<file path="config.mk">
export PLATFORM = ihp-sg13g2
export DESIGN_NAME = demux_4_stream
export DESIGN_NICKNAME = d
export VERILOG_FILES = /design/src/rtl/demux_4_stream.sv
export SDC_FILE = /design/constraint.sdc
export NUM_CORES = 1
export LEC_CHECK = 0
export BUFFER_PORTS_ARGS = -buffer_cell sg13g2_buf_2
export CAP_MARGIN = 20
export CORE_ASPECT_RATIO = 0.9
export CORE_UTILIZATION = 45
export CTS_CLUSTER_SIZE = 6
export DETAILED_ROUTE_END_ITERATION = 7
export GPL_TIMING_DRIVEN = 1
export PLACE_DENSITY_LB_ADDON = 0.08
export SLEW_MARGIN = 0
export SYNTH_ARGS = -nofsm -noshare
export SYNTH_HDL_FRONTEND = slang
export SYNTH_SLANG_ARGS = --single-unit
</file>
<file path="constraint.sdc">
create_clock -name clk -period 2.3 [get_ports clk]
set_input_delay 0.23 -clock clk [delete_from_list [all_inputs] [get_ports clk]]
set_output_delay 0.23 -clock clk [all_outputs]
set_load 0.005 [all_outputs]
</file>
<file path="src/rtl/demux_4_stream.sv">
// 1-to-4 valid/ready demultiplexer: each word goes to output a/b/c/d chosen by sel, one register stage per output.
// Latency: 1 cycle from accept to x_valid. Throughput is one word per cycle; a draining buffer refills on the same edge.
// Backpressure: in_ready reflects only the selected output's buffer, so a stalled consumer never blocks the others.
module demux_4_stream #(
    parameter int WIDTH = 8,
    parameter int CNT_W = 8
) (
    input  logic             clk,
    input  logic             rst,
    input  logic [WIDTH-1:0] in_data,
    input  logic             in_valid,
    output logic             in_ready,
    input  logic [1:0]       sel,
    output logic [WIDTH-1:0] a_data,
    output logic             a_valid,
    input  logic             a_ready,
    output logic [WIDTH-1:0] b_data,
    output logic             b_valid,
    input  logic             b_ready,
    output logic [WIDTH-1:0] c_data,
    output logic             c_valid,
    input  logic             c_ready,
    output logic [WIDTH-1:0] d_data,
    output logic             d_valid,
    input  logic             d_ready,
    output logic [CNT_W-1:0] count
);

    localparam int NOUT = 4;

    // Per-output buffer state, indexed 0=a .. 3=d
    logic [NOUT-1:0]  vld_q, vld_d;
    logic [WIDTH-1:0] dat_q [NOUT];
    logic [WIDTH-1:0] dat_d [NOUT];
    logic [CNT_W-1:0] count_q, count_d;

    logic [NOUT-1:0]  rdy_vec;
    logic [NOUT-1:0]  dlv;
    logic             sel_free;
    logic             acc;

    assign rdy_vec = {d_ready, c_ready, b_ready, a_ready};

    // A delivery happens wherever a buffer is occupied and its consumer takes it
    assign dlv = vld_q & rdy_vec;

    // The selected buffer can take a word if it is empty or is being emptied this cycle
    assign sel_free = ~vld_q[sel] | rdy_vec[sel];
    assign in_ready = ~rst & sel_free;
    assign acc      = in_valid & in_ready;

    // Next state of each output buffer: accept overrides drain so a same-cycle refill keeps valid high
    always_comb begin
        vld_d = vld_q;
        dat_d = dat_q;
        for (int i = 0; i < NOUT; i++) begin
            if (dlv[i]) begin
                vld_d[i] = 1'b0;
            end
            if (acc && (sel == 2'(i))) begin
                vld_d[i] = 1'b1;
                dat_d[i] = in_data;
            end
        end
    end

    // Delivered-word counter advances by the number of outputs handing off this cycle, wrapping silently
    always_comb begin
        count_d = count_q;
        for (int i = 0; i < NOUT; i++) begin
            count_d = count_d + CNT_W'(dlv[i]);
        end
    end

    // State registers; reset discards any buffered words
    always_ff @(posedge clk) begin
        if (rst) begin
            vld_q   <= '0;
            count_q <= '0;
            for (int i = 0; i < NOUT; i++) begin
                dat_q[i] <= '0;
            end
        end else begin
            vld_q   <= vld_d;
            count_q <= count_d;
            for (int i = 0; i < NOUT; i++) begin
                dat_q[i] <= dat_d[i];
            end
        end
    end

    assign a_valid = vld_q[0];
    assign b_valid = vld_q[1];
    assign c_valid = vld_q[2];
    assign d_valid = vld_q[3];
    assign a_data  = dat_q[0];
    assign b_data  = dat_q[1];
    assign c_data  = dat_q[2];
    assign d_data  = dat_q[3];
    assign count   = count_q;

endmodule

</file>
### Word-level counts from Yosys, hierarchy flattened

Cells that the tools add are included.

| cells by class | value |
|---|---|
| reduce and logical (&&, ||, !) cells | 9 |
| $mul | 0 |
| bitwise operators | 6 |
| eq/ne operators | 3 |
| divide/modulo/power cells | 0 |
| magnitude comparators | 1 |
| muxes and demuxes | 12 |
| shifts and indexed selects | 0 |
| $add $sub $neg | 4 |

Operators with widths:

| kind | count |
|---|---|
| $add 8x1->8 | 4 |
| $mux 1 | 10 |
| $reduce_bool 2->1 | 4 |
| $and 4x4->4 | 1 |
| $bmux 1 s2 | 2 |
| $eq 2x2->1 const B | 2 |
| $logic_and 1x1->1 | 4 |
| $lt 2x3->1 const B | 1 |
| $and 1x1->1 | 2 |
| $eq 2x1->1 const B | 1 |
| $logic_not 2->1 | 1 |
| $not 1->1 | 2 |
| $or 1x1->1 | 1 |

| storage, ports and cells | value |
|---|---|
| memories kept | 0 |
| input bits | 17 |
| ROM bits | 0 |
| latch bits | 0 |
| logic and storage cells | 44 |
| bits in writable memories | 0 |
| output and inout port bits | 45 |
| flip-flop bits (word level) | 44 |

### Depth between registers and ports, before layout

Gate-level depths: netlist of run 1.

| depth | value |
|---|---|
| word-level depth | 8 |
| mapped depth | 6 |
| mapped depth without buffers | 5 |

### Worst setup path before layout of run 1

OpenSTA, ideal clock, no wires.

| timing path | value |
|---|---|
| path type | flip-flop to flip-flop |
| start | reg vld_q[0] |
| end | reg count_q[2], in the netlist count[2] |
| data required time | 2182 ps |
| setup slack | 1056 ps |
| library setup time | 118 ps |
| arrival time | 1126 ps |
| clock period less this slack | 1244 ps |
| buffers on the path | 0 |
| cell stages (with the launch flop) | 6 |
| path through | dfrbpq_1 > nand4_1 > a21o_1 > a221oi_1 > a21oi_1 > mux2_1 |

| between the ends | value |
|---|---|
| cells in the longest elaborated chain, start to end | 5 |

RTL lines:

| item | line | source |
|---|---|---|
| start, declared | 32 | `logic [NOUT-1:0] vld_q, vld_d;` |
| start signal, assigned | 84 | `vld_q <= vld_d;` |
| $and 4x4->4 | 45 | `assign dlv = vld_q & rdy_vec;` |
| $add 8x1->8 (4 in a row) | 71 | `count_d = count_d + CNT_W'(dlv[i]);` |
| end signal, assigned | 85 | `count_q <= count_d;` |
| end, declared | 35 | `logic [CNT_W-1:0] count_q, count_d;` |

Every way passes these cells.
A chain may end at the register's enable or synchronous reset.

### Worst setup path after layout of run 1

Ends and elaborated chain as after synthesis.

==> metrics.md, run 1 <==
| Metric | Value |
|---|---|
| Pleak | 240 nW |
| Wire length per cell | 22.1 microns |
| Num Clock Sinks | 44 |
| Final core occ | 59.2% |
| Max VDD drop | 0.00228 V |
| Total I/O pin count | 62 |
| Tap Cells | 0 |
| CTS Buf Count | 9 |
| Initial antenna violation count | 0 |
| Die area | 17200 sq um |
| PnR worst setup slack | 868 ps |
| Cell count after synthesis | 268 |
| DRT antenna net count | 0 |
| Die height | 126 microns |
| # setup viols final | 0 |
| Largest net degree at the start of global routing | 9 |
| Min Tclk post-route | 1430 ps |
| Router iterations before antenna repair | 4 |
| Register area share after synthesis | 51.9% |
| Port bufs | 61 |
| Hold Crit Class | in2reg |
| Netlist cell types | 28 |
| Final std cells w/o fill | 388 |
| Flops & latches, synth | 44 |
| F_max | 0.698 GHz |
| Worst EP arrival | 1540 ps |
| Area growth syn-to-layout | 25.0% |
| Required time of the worst setup path | 2410 ps |
| Initial core utilization | 47.4% |
| DRC viols | 0 |
| Vias in the first global route | 2079 |
| Chip width | 136 microns |
| Tot GR Track Use | 7.05% |
| HPWL after detailed placement | 6860 microns |
| Syn Std Cell Area | 4150 sq um |
| Yosys warns | 1 |
| Clock buffer depth | 2 |
| RSZ-0062 raised after global routing | no |
| Hold buffers post-CTS | 0 |
| Layout cell share with drive strength beyond 1 | 18.6% |
| Core footprint | 8760 sq um |
| Crit share post-route | 62.2% |
| CP Capture Type | register |
| Most frequent cells in the layout | nand2_1 (69), buf_2 (61), dfrbpq_1 (44), tiehi (44), a21oi_1 (43) |
| Resized Gates After CTS | 0 |
| Placed Cells | 375 |
| Hold depth | 3 |
| Clk Latency, worst-skew pair | 230 ps |
| Most common cell after layout, fill and taps aside | nand2_1 |
| Vias per cell | 5.31 |
| Power density over the cells | 284 nW/um^2 |
| Pwr Total | 0.00148 W |
| Startpoint Class | register |
| Routability cong. | 0.474 |
| Status | complete, no violations |
| Max-slew headroom | 87.3% |
| Final wirelength | 8570 microns |
| Hold Vio Cnt, Final | 0 |
| Via count | 2060 |
| DRT iter0 DRCs | 80 |
| CTS H-tree depth | 3 |
| R2R depth | 5 |
| Setup slack at placement | 811 ps |
| CTS clock-pin slew for the worst setup and hold paths | 40 ps |
| Global-route wire length before repair | 13200 microns |
| Worst Path Class, Setup | reg2reg |
| Maximum fanout along the worst path | 6 |
| GR Overflow Total | 0 |
| # Max-Cap Violations | 0 |
| Max-fanout violation count | 0 |
| Postcts setup bufs | 0 |
| Setup TNS Final | 0 ps |
| Fin. max-slew vios | 0 |
| Synthesized area per cell | 15.5 sq um |
| Worst Tran Pin Value | 319 ps |
| Filler cells | 499 |
| Worst Skew | 2.80 ps |
| CTS root buf | buf_4 |
| Ant diodes | 0 |
| CTS tree | done |
| Final net count | 403 |
| Row cnt | 23 |
[report_power, final]
group	total, W	internal [W]	switching, W
clock network	0.000316	0.000149	0.000167
registers	0.00106	0.00105	0.0000107
logic	0.0000956	0.0000390	0.0000565
[state kept, by name (all words and copies together) (netlist names)]
signal,flops
a_data,8
b_data,8
c_data,8
count,8
d_data,8
vld_q,4
[cell families (layout without fill, tap and decap cells)]
group / after synthesis / count (layout) / share of synthesized area, %
simple gates: 134 / 134 / 26.6
compound gates: 58 / 58 / 13.7
flops: 44 / 44 / 51.9
buf+inv: 22 / 99 / 3.54
mux: 5 / 5 / 2.67
xor+xnor: 4 / 4 / 1.40
other cells: 1 / 44 / 0.175
[synth_stat cells]
cell type	n	area [sq um]
a221oi_1	5	72.6
nand4_1	3	32.7
nand2_1	69	501
and3_1	2	25.4
and4_1	2	29.0
nor2b_1	5	45.4
a21o_1	2	25.4
or4_1	1	14.5
tiehi	1	7.26
dfrbpq_1	44	2160
o21ai_1	3	27.2
and2_1	4	36.3
nand3_1	9	81.6
inv_4	1	10.9
a22oi_1	5	54.2
inv_1	9	49.0
or2_1	3	27.2
xor2_1	1	14.5
buf_1	12	87.1
nor4_1	4	43.5
nand2b_2	1	14.5
mux2_1	4	72.6
mux4_1	1	38.1
nor3_1	6	54.4
a21oi_1	43	390
nor2_1	16	116
nand2b_1	9	81.6
xnor2_1	3	43.5
[layer usage]
| metal | global-route usage, % | up-vias | wire length [microns] |
|---|---|---|---|
| Metal5 | 0 | - | 0 |
| Metal2 | 17.7 | 881 | 4670 |
| Metal1 | - | 1145 | - |
| Metal4 | 0 | 0 | 166 |
| Metal3 | 11.2 | 34 | 3730 |
[path summary, 6_finish.rpt]
kind	startpoint	end	slack [ps]
setup / recovery	vld_q[0]	count[2]	870
hold / removal	in_data[6]	c_data[6]	210
setup reg to reg	vld_q[0]	count[2]	870
hold reg to reg	b_data[7]	b_data[7]	300
[final cells by class]
class / count / area [sq um] / area share [%]
clock inverter: 4 / 21.8 / 0.419
sequential: 44 / 2160 / 41.5
inverter: 10 / 59.9 / 1.15
timing repair buffer: 76 / 662 / 12.8
tie: 44 / 319 / 6.15
clock buffer: 9 / 131 / 2.52
multi-input combinational: 201 / 1840 / 35.5
[critical path, stage by stage, from the launching register on]
cell,delay (ps)
dfrbpq_1,240
nand4_1,300
a21o_1,190
a221oi_1,300
a21oi_1,140
mux2_1,150
[stage by stage]
stage               cell area, sq um  hold WS [ps]
floorplan                       4460           285
detailed placement              5040           292
finish                          5190           206
global placement                5040           286
global route                    5190           184
CTS                             5190           195
Note: power is estimated with default switching activity, not from simulation.
==> run 2, diff against run 1 <==
==> constraint.sdc (replaced) <==
create_clock -name clk -period 1.2 [get_ports clk]
set_input_delay 0.12 -clock clk [delete_from_list [all_inputs] [get_ports clk]]
set_output_delay 0.12 -clock clk [all_outputs]
set_load 0.005 [all_outputs]
==> metrics.md, run 2 (synthesized netlist as in run 1, its figures left out) <==
| Metric | Value |
|---|---|
| Hold Crit Class | in2reg (unchanged) |
| PnR worst setup slack | 35.7 ps (was 868 ps) |
| Wire length on Metal4 | 253 microns (was 166 microns) |
| Area growth syn-to-layout | 29.6% (was 25.0%) |
| Power density over the cells | 539 nW/um^2 (was 284 nW/um^2) |
| CTS tree | done (unchanged) |
| Worst path max stage delay | 220 ps (was 300 ps) |
| GR Overflow Total | 0 (unchanged) |
| CTS Buf Count | 9 (unchanged) |
| Global-route wire length before repair | 13700 microns (was 13200 microns) |
| Die area | 17200 sq um (unchanged) |
| Max-slew headroom | 91.8% (was 87.3%) |
| CTS H-tree depth | 3 (unchanged) |
| Routability cong. | 0.484 (was 0.474) |
| Busiest grt layer | Metal2 (unchanged) |
| Hold Vio Cnt, Final | 0 (unchanged) |
| Clock buffer depth | 2 (unchanged) |
| # setup viols final | 0 (unchanged) |
| Max-fanout violation count | 0 (unchanged) |
| Metal4 usage | 0% (unchanged) |
| Worst Skew | 5.94 ps (was 2.80 ps) |
| Final std cells w/o fill | 406 (was 388) |
| Vias per cell | 5.37 (was 5.31) |
| Port bufs | 61 (unchanged) |
| Die height | 126 microns (unchanged) |
| Slowest CP cell | dfrbpq_2 (was nand4_1) |
| Wire length per cell | 22.3 microns (was 22.1 microns) |
| DRT iter0 DRCs | 110 (was 80) |
| Layout cell share with drive strength beyond 1 | 21.4% (was 18.6%) |
| Metal3 WL | 3840 microns (was 3730 microns) |
| Maximum fanout along the worst path | 6 (unchanged) |
| CTS root buf | buf_4 (unchanged) |
| Num Clock Sinks | 44 (unchanged) |
| Vias in the first global route | 2124 (was 2079) |
| Fin. max-slew vios | 0 (unchanged) |
| Wl on Metal2 | 4940 microns (was 4670 microns) |
| CTS clock-pin slew for the worst setup and hold paths | 50 ps (was 40 ps) |
| Pleak | 229 nW (was 240 nW) |
| Placed Cells | 387 (was 375) |
| Via count | 2179 (was 2060) |
| Ant diodes | 0 (unchanged) |
| Worst EP arrival | 1290 ps (was 1540 ps) |
| Final net count | 418 (was 403) |
| RSZ-0062 raised after global routing | yes (was no) |
| Most frequent cells in the layout | nand2_1 (69), buf_2 (67), tiehi (44) (was nand2_1 (69), buf_2 (61), dfrbpq_1 (44), tiehi (44), a21oi_1 (43)) |
| DRT antenna net count | 0 (unchanged) |
| DRC viols | 0 (unchanged) |
| Router iterations before antenna repair | 4 (unchanged) |
| Hold buffers post-CTS | 0 (unchanged) |
| Startpoint Class | register (unchanged) |
| Dpl cell area | 5130 sq um (was 5040 sq um) |
| Metal3 Use GR | 11.2% (unchanged) |
| Filler cells | 503 (was 499) |
| HPWL after detailed placement | 7150 microns (was 6860 microns) |
| Final Cell Area | 5380 sq um (was 5190 sq um) |
| Max VDD drop | 0.00470 V (was 0.00228 V) |
| Core footprint | 8760 sq um (unchanged) |
| Tot GR Track Use | 7.30% (was 7.05%) |
| Clk Latency, worst-skew pair | 230 ps (about the same) |
| Chip width | 136 microns (unchanged) |
| Row cnt | 23 (unchanged) |
| Crit share post-route | 97.0% (was 62.2%) |
| CP Capture Type | register (unchanged) |
| Tap Cells | 0 (unchanged) |
| Crit path cell chain | nand4_1, buf_2, o21ai_1, a21oi_1, nor4_2, mux2_1 (was nand4_1, a21o_1, a221oi_1, a21oi_1, mux2_1) |
| Worst Tran Pin Value | 206 ps (was 319 ps) |
| Worst Path Class, Setup | reg2reg (unchanged) |
| Largest net degree at the start of global routing | 9 (unchanged) |
| Grt Metal2 use | 18.9% (was 17.7%) |
| Status | complete, no violations (unchanged) |
| Min Tclk post-route | 1160 ps (was 1430 ps) |
| F_max | 0.859 GHz (was 0.698 GHz) |
| Required time of the worst setup path | 1320 ps (was 2410 ps) |
| Final wirelength | 9030 microns (was 8570 microns) |
| Most common cell after layout, fill and taps aside | nand2_1 (unchanged) |
| # Max-Cap Violations | 0 (unchanged) |
| Initial antenna violation count | 0 (unchanged) |
| Initial core utilization | 47.4% (unchanged) |
| Setup slack at placement | 13.6 ps (was 811 ps) |
| Total I/O pin count | 62 (unchanged) |
[run 2: cell types whose count changed in the layout (fill, tap and decap cells not counted)]
| cell | delta |
|---|---|
| buf_2 | +6 |
| a21oi_2 | +1 |
| nor2_2 | +1 |
| a21oi_1 | -1 |
| buf_1 | +12 |
| nor2_1 | -1 |
| dfrbpq_1 | -4 |
| nor4_1 | -3 |
| dfrbpq_2 | +4 |
| nor4_2 | +3 |
[run 2: routing by layer]
metal / share of wire, % / vias to the layer above
Metal5: 0.066 / -
Metal3: 42 / 50
Metal4: 2.8 / 2
Metal2: 55 / 952
Metal1: - / 1175
[run 2: final timing paths]
kind / start / end / slack (ps) / cells after the start
worst max register to register: vld_q[0] / count[5] / 40 / 6
worst min-delay path: in_data[4] / c_data[4] / 90 / 3
worst min register to register: b_data[7] / b_data[7] / 300 / 2
worst max-delay path: vld_q[0] / count[5] / 40 / 6
[run 2: power breakdown]
part           internal (W)  switching, W
logic             0.0000806      0.000119
clock network      0.000314      0.000355
registers           0.00202     0.0000140
[run 2: layout make-up]
cell class / count / area (sq um) / share of cell area [%]
Clock buffer: 12 / 152 / 2.83
Multi-Input combinational cell: 201 / 1880 / 35.0
Sequential cell: 44 / 2160 / 40.2
Timing Repair Buffer: 91 / 782 / 14.5
Tie cell: 44 / 319 / 5.93
Inverter: 10 / 59.9 / 1.11
Clock inverter: 4 / 21.8 / 0.405
[run 2: stage by stage]
step / setup TNS, ps / utilization, % / hold slack, ps / total power, W
floorplan: 0 / - / 226 / 0.00216
global placement: 0 / 58.6 / 286 / 0.00225
detailed placement: 0 / 58.6 / 291 / 0.00225
CTS: 0 / 60.6 / 78.6 / 0.00292
global route: -63.2 / 61.4 / 60.8 / 0.00301
finish: 0 / 61.4 / 87.4 / 0.00290
[run 2: critical path: cells and delay by family (launching register included)]
kind / cells / cell delay (ps)
compound gates: 2 / 220
mux: 1 / 180
simple gates: 2 / 290
flops: 1 / 220
buf+inv: 1 / 140
[run 2: timing repair]
item | 4_1_cts | 5_1_grt
pin swaps | 0 | 3
gates resized for setup | 1 | 11
endpoints found under the setup margin | 1 | 7
setup buffers | 0 | 3
cloned | 0 | 0
==> run 3, diff against run 2 <==
==> constraint.sdc (replaced) <==
create_clock -name clk -period 1.37 [get_ports clk]
set_input_delay 0.137 -clock clk [delete_from_list [all_inputs] [get_ports clk]]
set_output_delay 0.137 -clock clk [all_outputs]
set_load 0.005 [all_outputs]
==> metrics.md, run 3 (synthesized netlist as in run 1, its figures left out) <==
| Metric | Value |
|---|---|
| Status | complete, no violations (unchanged) |
| Row cnt | 23 (unchanged) |
| Max VDD drop | 0.00644 V (was 0.00470 V) |
| Wl on Metal2 | 4840 microns (was 4940 microns) |
| Num Clock Sinks | 44 (unchanged) |
| DRC viols | 0 (unchanged) |
| CTS root buf | buf_4 (unchanged) |
| Tot GR Track Use | 7.29% (was 7.30%) |
| Max-slew headroom | 88.7% (was 91.8%) |
| Tap Cells | 0 (unchanged) |
| Pint | 0.00208 W (was 0.00241 W) |
| # setup viols final | 0 (unchanged) |
| PnR worst setup slack | 122 ps (was 35.7 ps) |
| Initial antenna violation count | 0 (unchanged) |
| CTS Buf Count | 9 (unchanged) |
| Die area | 17200 sq um (unchanged) |
| DRT iter0 DRCs | 67 (was 110) |
| Router iterations before antenna repair | 4 (unchanged) |
| Pleak | 234 nW (was 229 nW) |
| Crit share post-route | 91.1% (was 97.0%) |
| Maximum fanout along the worst path | 6 (unchanged) |
| Total I/O pin count | 62 (unchanged) |
| Core footprint | 8760 sq um (unchanged) |
| HPWL after detailed placement | 7050 microns (was 7150 microns) |
| Pwr Total | 0.00248 W (was 0.00290 W) |
| Filler cells | 518 (was 503) |
| Port bufs | 61 (unchanged) |
| Wire length per cell | 22.4 microns (was 22.3 microns) |
| Metal3 WL | 3750 microns (was 3840 microns) |
| CTS H-tree depth | 3 (unchanged) |
| Vias in the first global route | 2196 (was 2124) |
| Chip width | 136 microns (unchanged) |
| GR Overflow Total | 0 (unchanged) |
| Final wirelength | 8800 microns (was 9030 microns) |
| Max-fanout violation count | 0 (unchanged) |
| DRT antenna net count | 0 (unchanged) |
| Clock buffer depth | 2 (unchanged) |
| Area growth syn-to-layout | 26.1% (was 29.6%) |
| Worst Tran Pin Value | 284 ps (was 206 ps) |
| Worst Path Class, Setup | reg2reg (unchanged) |
| Vias per cell | 5.27 (was 5.37) |
| Layout cell share with drive strength beyond 1 | 18.9% (was 21.4%) |
| Clk Latency, worst-skew pair | 220 ps (was 230 ps) |
| Routability cong. | 0.473 (was 0.484) |
| Min Tclk post-route | 1250 ps (was 1160 ps) |
| Logic gate share of total power | 6.5% (was 6.9%) |
| CTS tree | done (unchanged) |
| Power density over the cells | 474 nW/um^2 (was 539 nW/um^2) |
| CTS clock-pin slew for the worst setup and hold paths | 50 ps (about the same) |
| Wire length on Metal4 | 202 microns (was 253 microns) |
| Final Cell Area | 5230 sq um (was 5380 sq um) |
| Worst EP arrival | 1360 ps (was 1290 ps) |
| Register share of total power | 72.0% (was 70.1%) |
| Fin. max-slew vios | 0 (unchanged) |
| Hold buffers post-CTS | 0 (unchanged) |
| F_max | 0.801 GHz (was 0.859 GHz) |
| Final net count | 407 (was 418) |
| Largest net degree at the start of global routing | 9 (unchanged) |
| Global-route wire length before repair | 13900 microns (was 13700 microns) |
| Reg2Reg Setup Slack | 120 ps (was 40 ps) |
| Die height | 126 microns (unchanged) |
| Startpoint Class | register (unchanged) |
| Most frequent cells in the layout | nand2_1 (69), buf_2 (61), dfrbpq_1 (44), tiehi (44), a21oi_1 (43) (was nand2_1 (69), buf_2 (67), tiehi (44)) |
| Clk network pwr share | 21.5% (was 23.1%) |
| Switch Pwr | 0.000397 W (was 0.000488 W) |
| Most common cell after layout, fill and taps aside | nand2_1 (unchanged) |
| Dpl cell area | 5070 sq um (was 5130 sq um) |
| Worst Skew | 2.89 ps (was 5.94 ps) |
| Hold Crit Class | in2reg (unchanged) |
| Sw Ratio | 16.0% (was 16.8%) |
| Required time of the worst setup path | 1480 ps (was 1320 ps) |
| Setup slack at placement | 95.4 ps (was 13.6 ps) |
| Ant diodes | 0 (unchanged) |
| Initial core utilization | 47.4% (unchanged) |
| Setup TNS Final | 0 ps (unchanged) |
| Hold Vio Cnt, Final | 0 (unchanged) |
| RSZ-0062 raised after global routing | no (was yes) |
| Via count | 2066 (was 2179) |
| CP Capture Type | register (unchanged) |
| # Max-Cap Violations | 0 (unchanged) |
## run 3: cell type report
type	count	area (sq um)	share of cell area (%)
Sequential cell	44	2160	41.2
Clock inverter	4	21.8	0.416
Inverter	10	59.9	1.14
Tie cell	44	319	6.10
Clock buffer	9	131	2.50
Multi-Input combinational cell	201	1860	35.5
Timing Repair Buffer	80	691	13.2
## run 3: metrics by stage
stage / instances / utilization (%) / hold WS [ps]
after floorplan: 311 / - / 243
after global placement: 379 / 57.8 / 287
after detailed placement: 379 / 57.8 / 289
after CTS: 392 / 59.6 / 102
after global routing: 392 / 59.7 / 90.3
final: 392 / 59.7 / 114
## run 3: path summary, 6_finish.rpt
check | start | end | cells after the start
setup / recovery | vld_q[0] | count[5] | 6
hold / removal | in_data[6] | b_data[6] | 3
setup reg to reg | vld_q[0] | count[5] | 6
hold reg to reg | b_data[7] | b_data[7] | 2
## run 3: worst max-delay path: stages (launching register included)
cell,delay (ps)
dfrbpq_1,240
nand4_1,160
buf_1,160
o21ai_1,130
a21oi_1,100
nor4_2,150
mux2_1,190
## run 3: power groups by stage
stage,combinational [W],clock [W],sequential (W)
floorplan,0.0000834,0,0.00180
global placement,0.000158,0,0.00181
detailed placement,0.000161,0,0.00181
CTS,0.000161,0.000553,0.00179
global route,0.000182,0.000609,0.00179
finish,0.000161,0.000534,0.00179
## run 3: per-layer routing
layer | track usage (%) | up-vias | part of all wire [%]
Metal3 | 11.8 | 42 | 43
Metal5 | 0 | - | 0.023
Metal4 | 0 | 2 | 2.3
Metal1 | - | 1148 | -
Metal2 | 18.0 | 874 | 55
## run 3: timing repair
action                                  CTS  global route
setup buffers                             0             0
endpoints found under the setup margin    0             3
gates resized for setup                   0             2
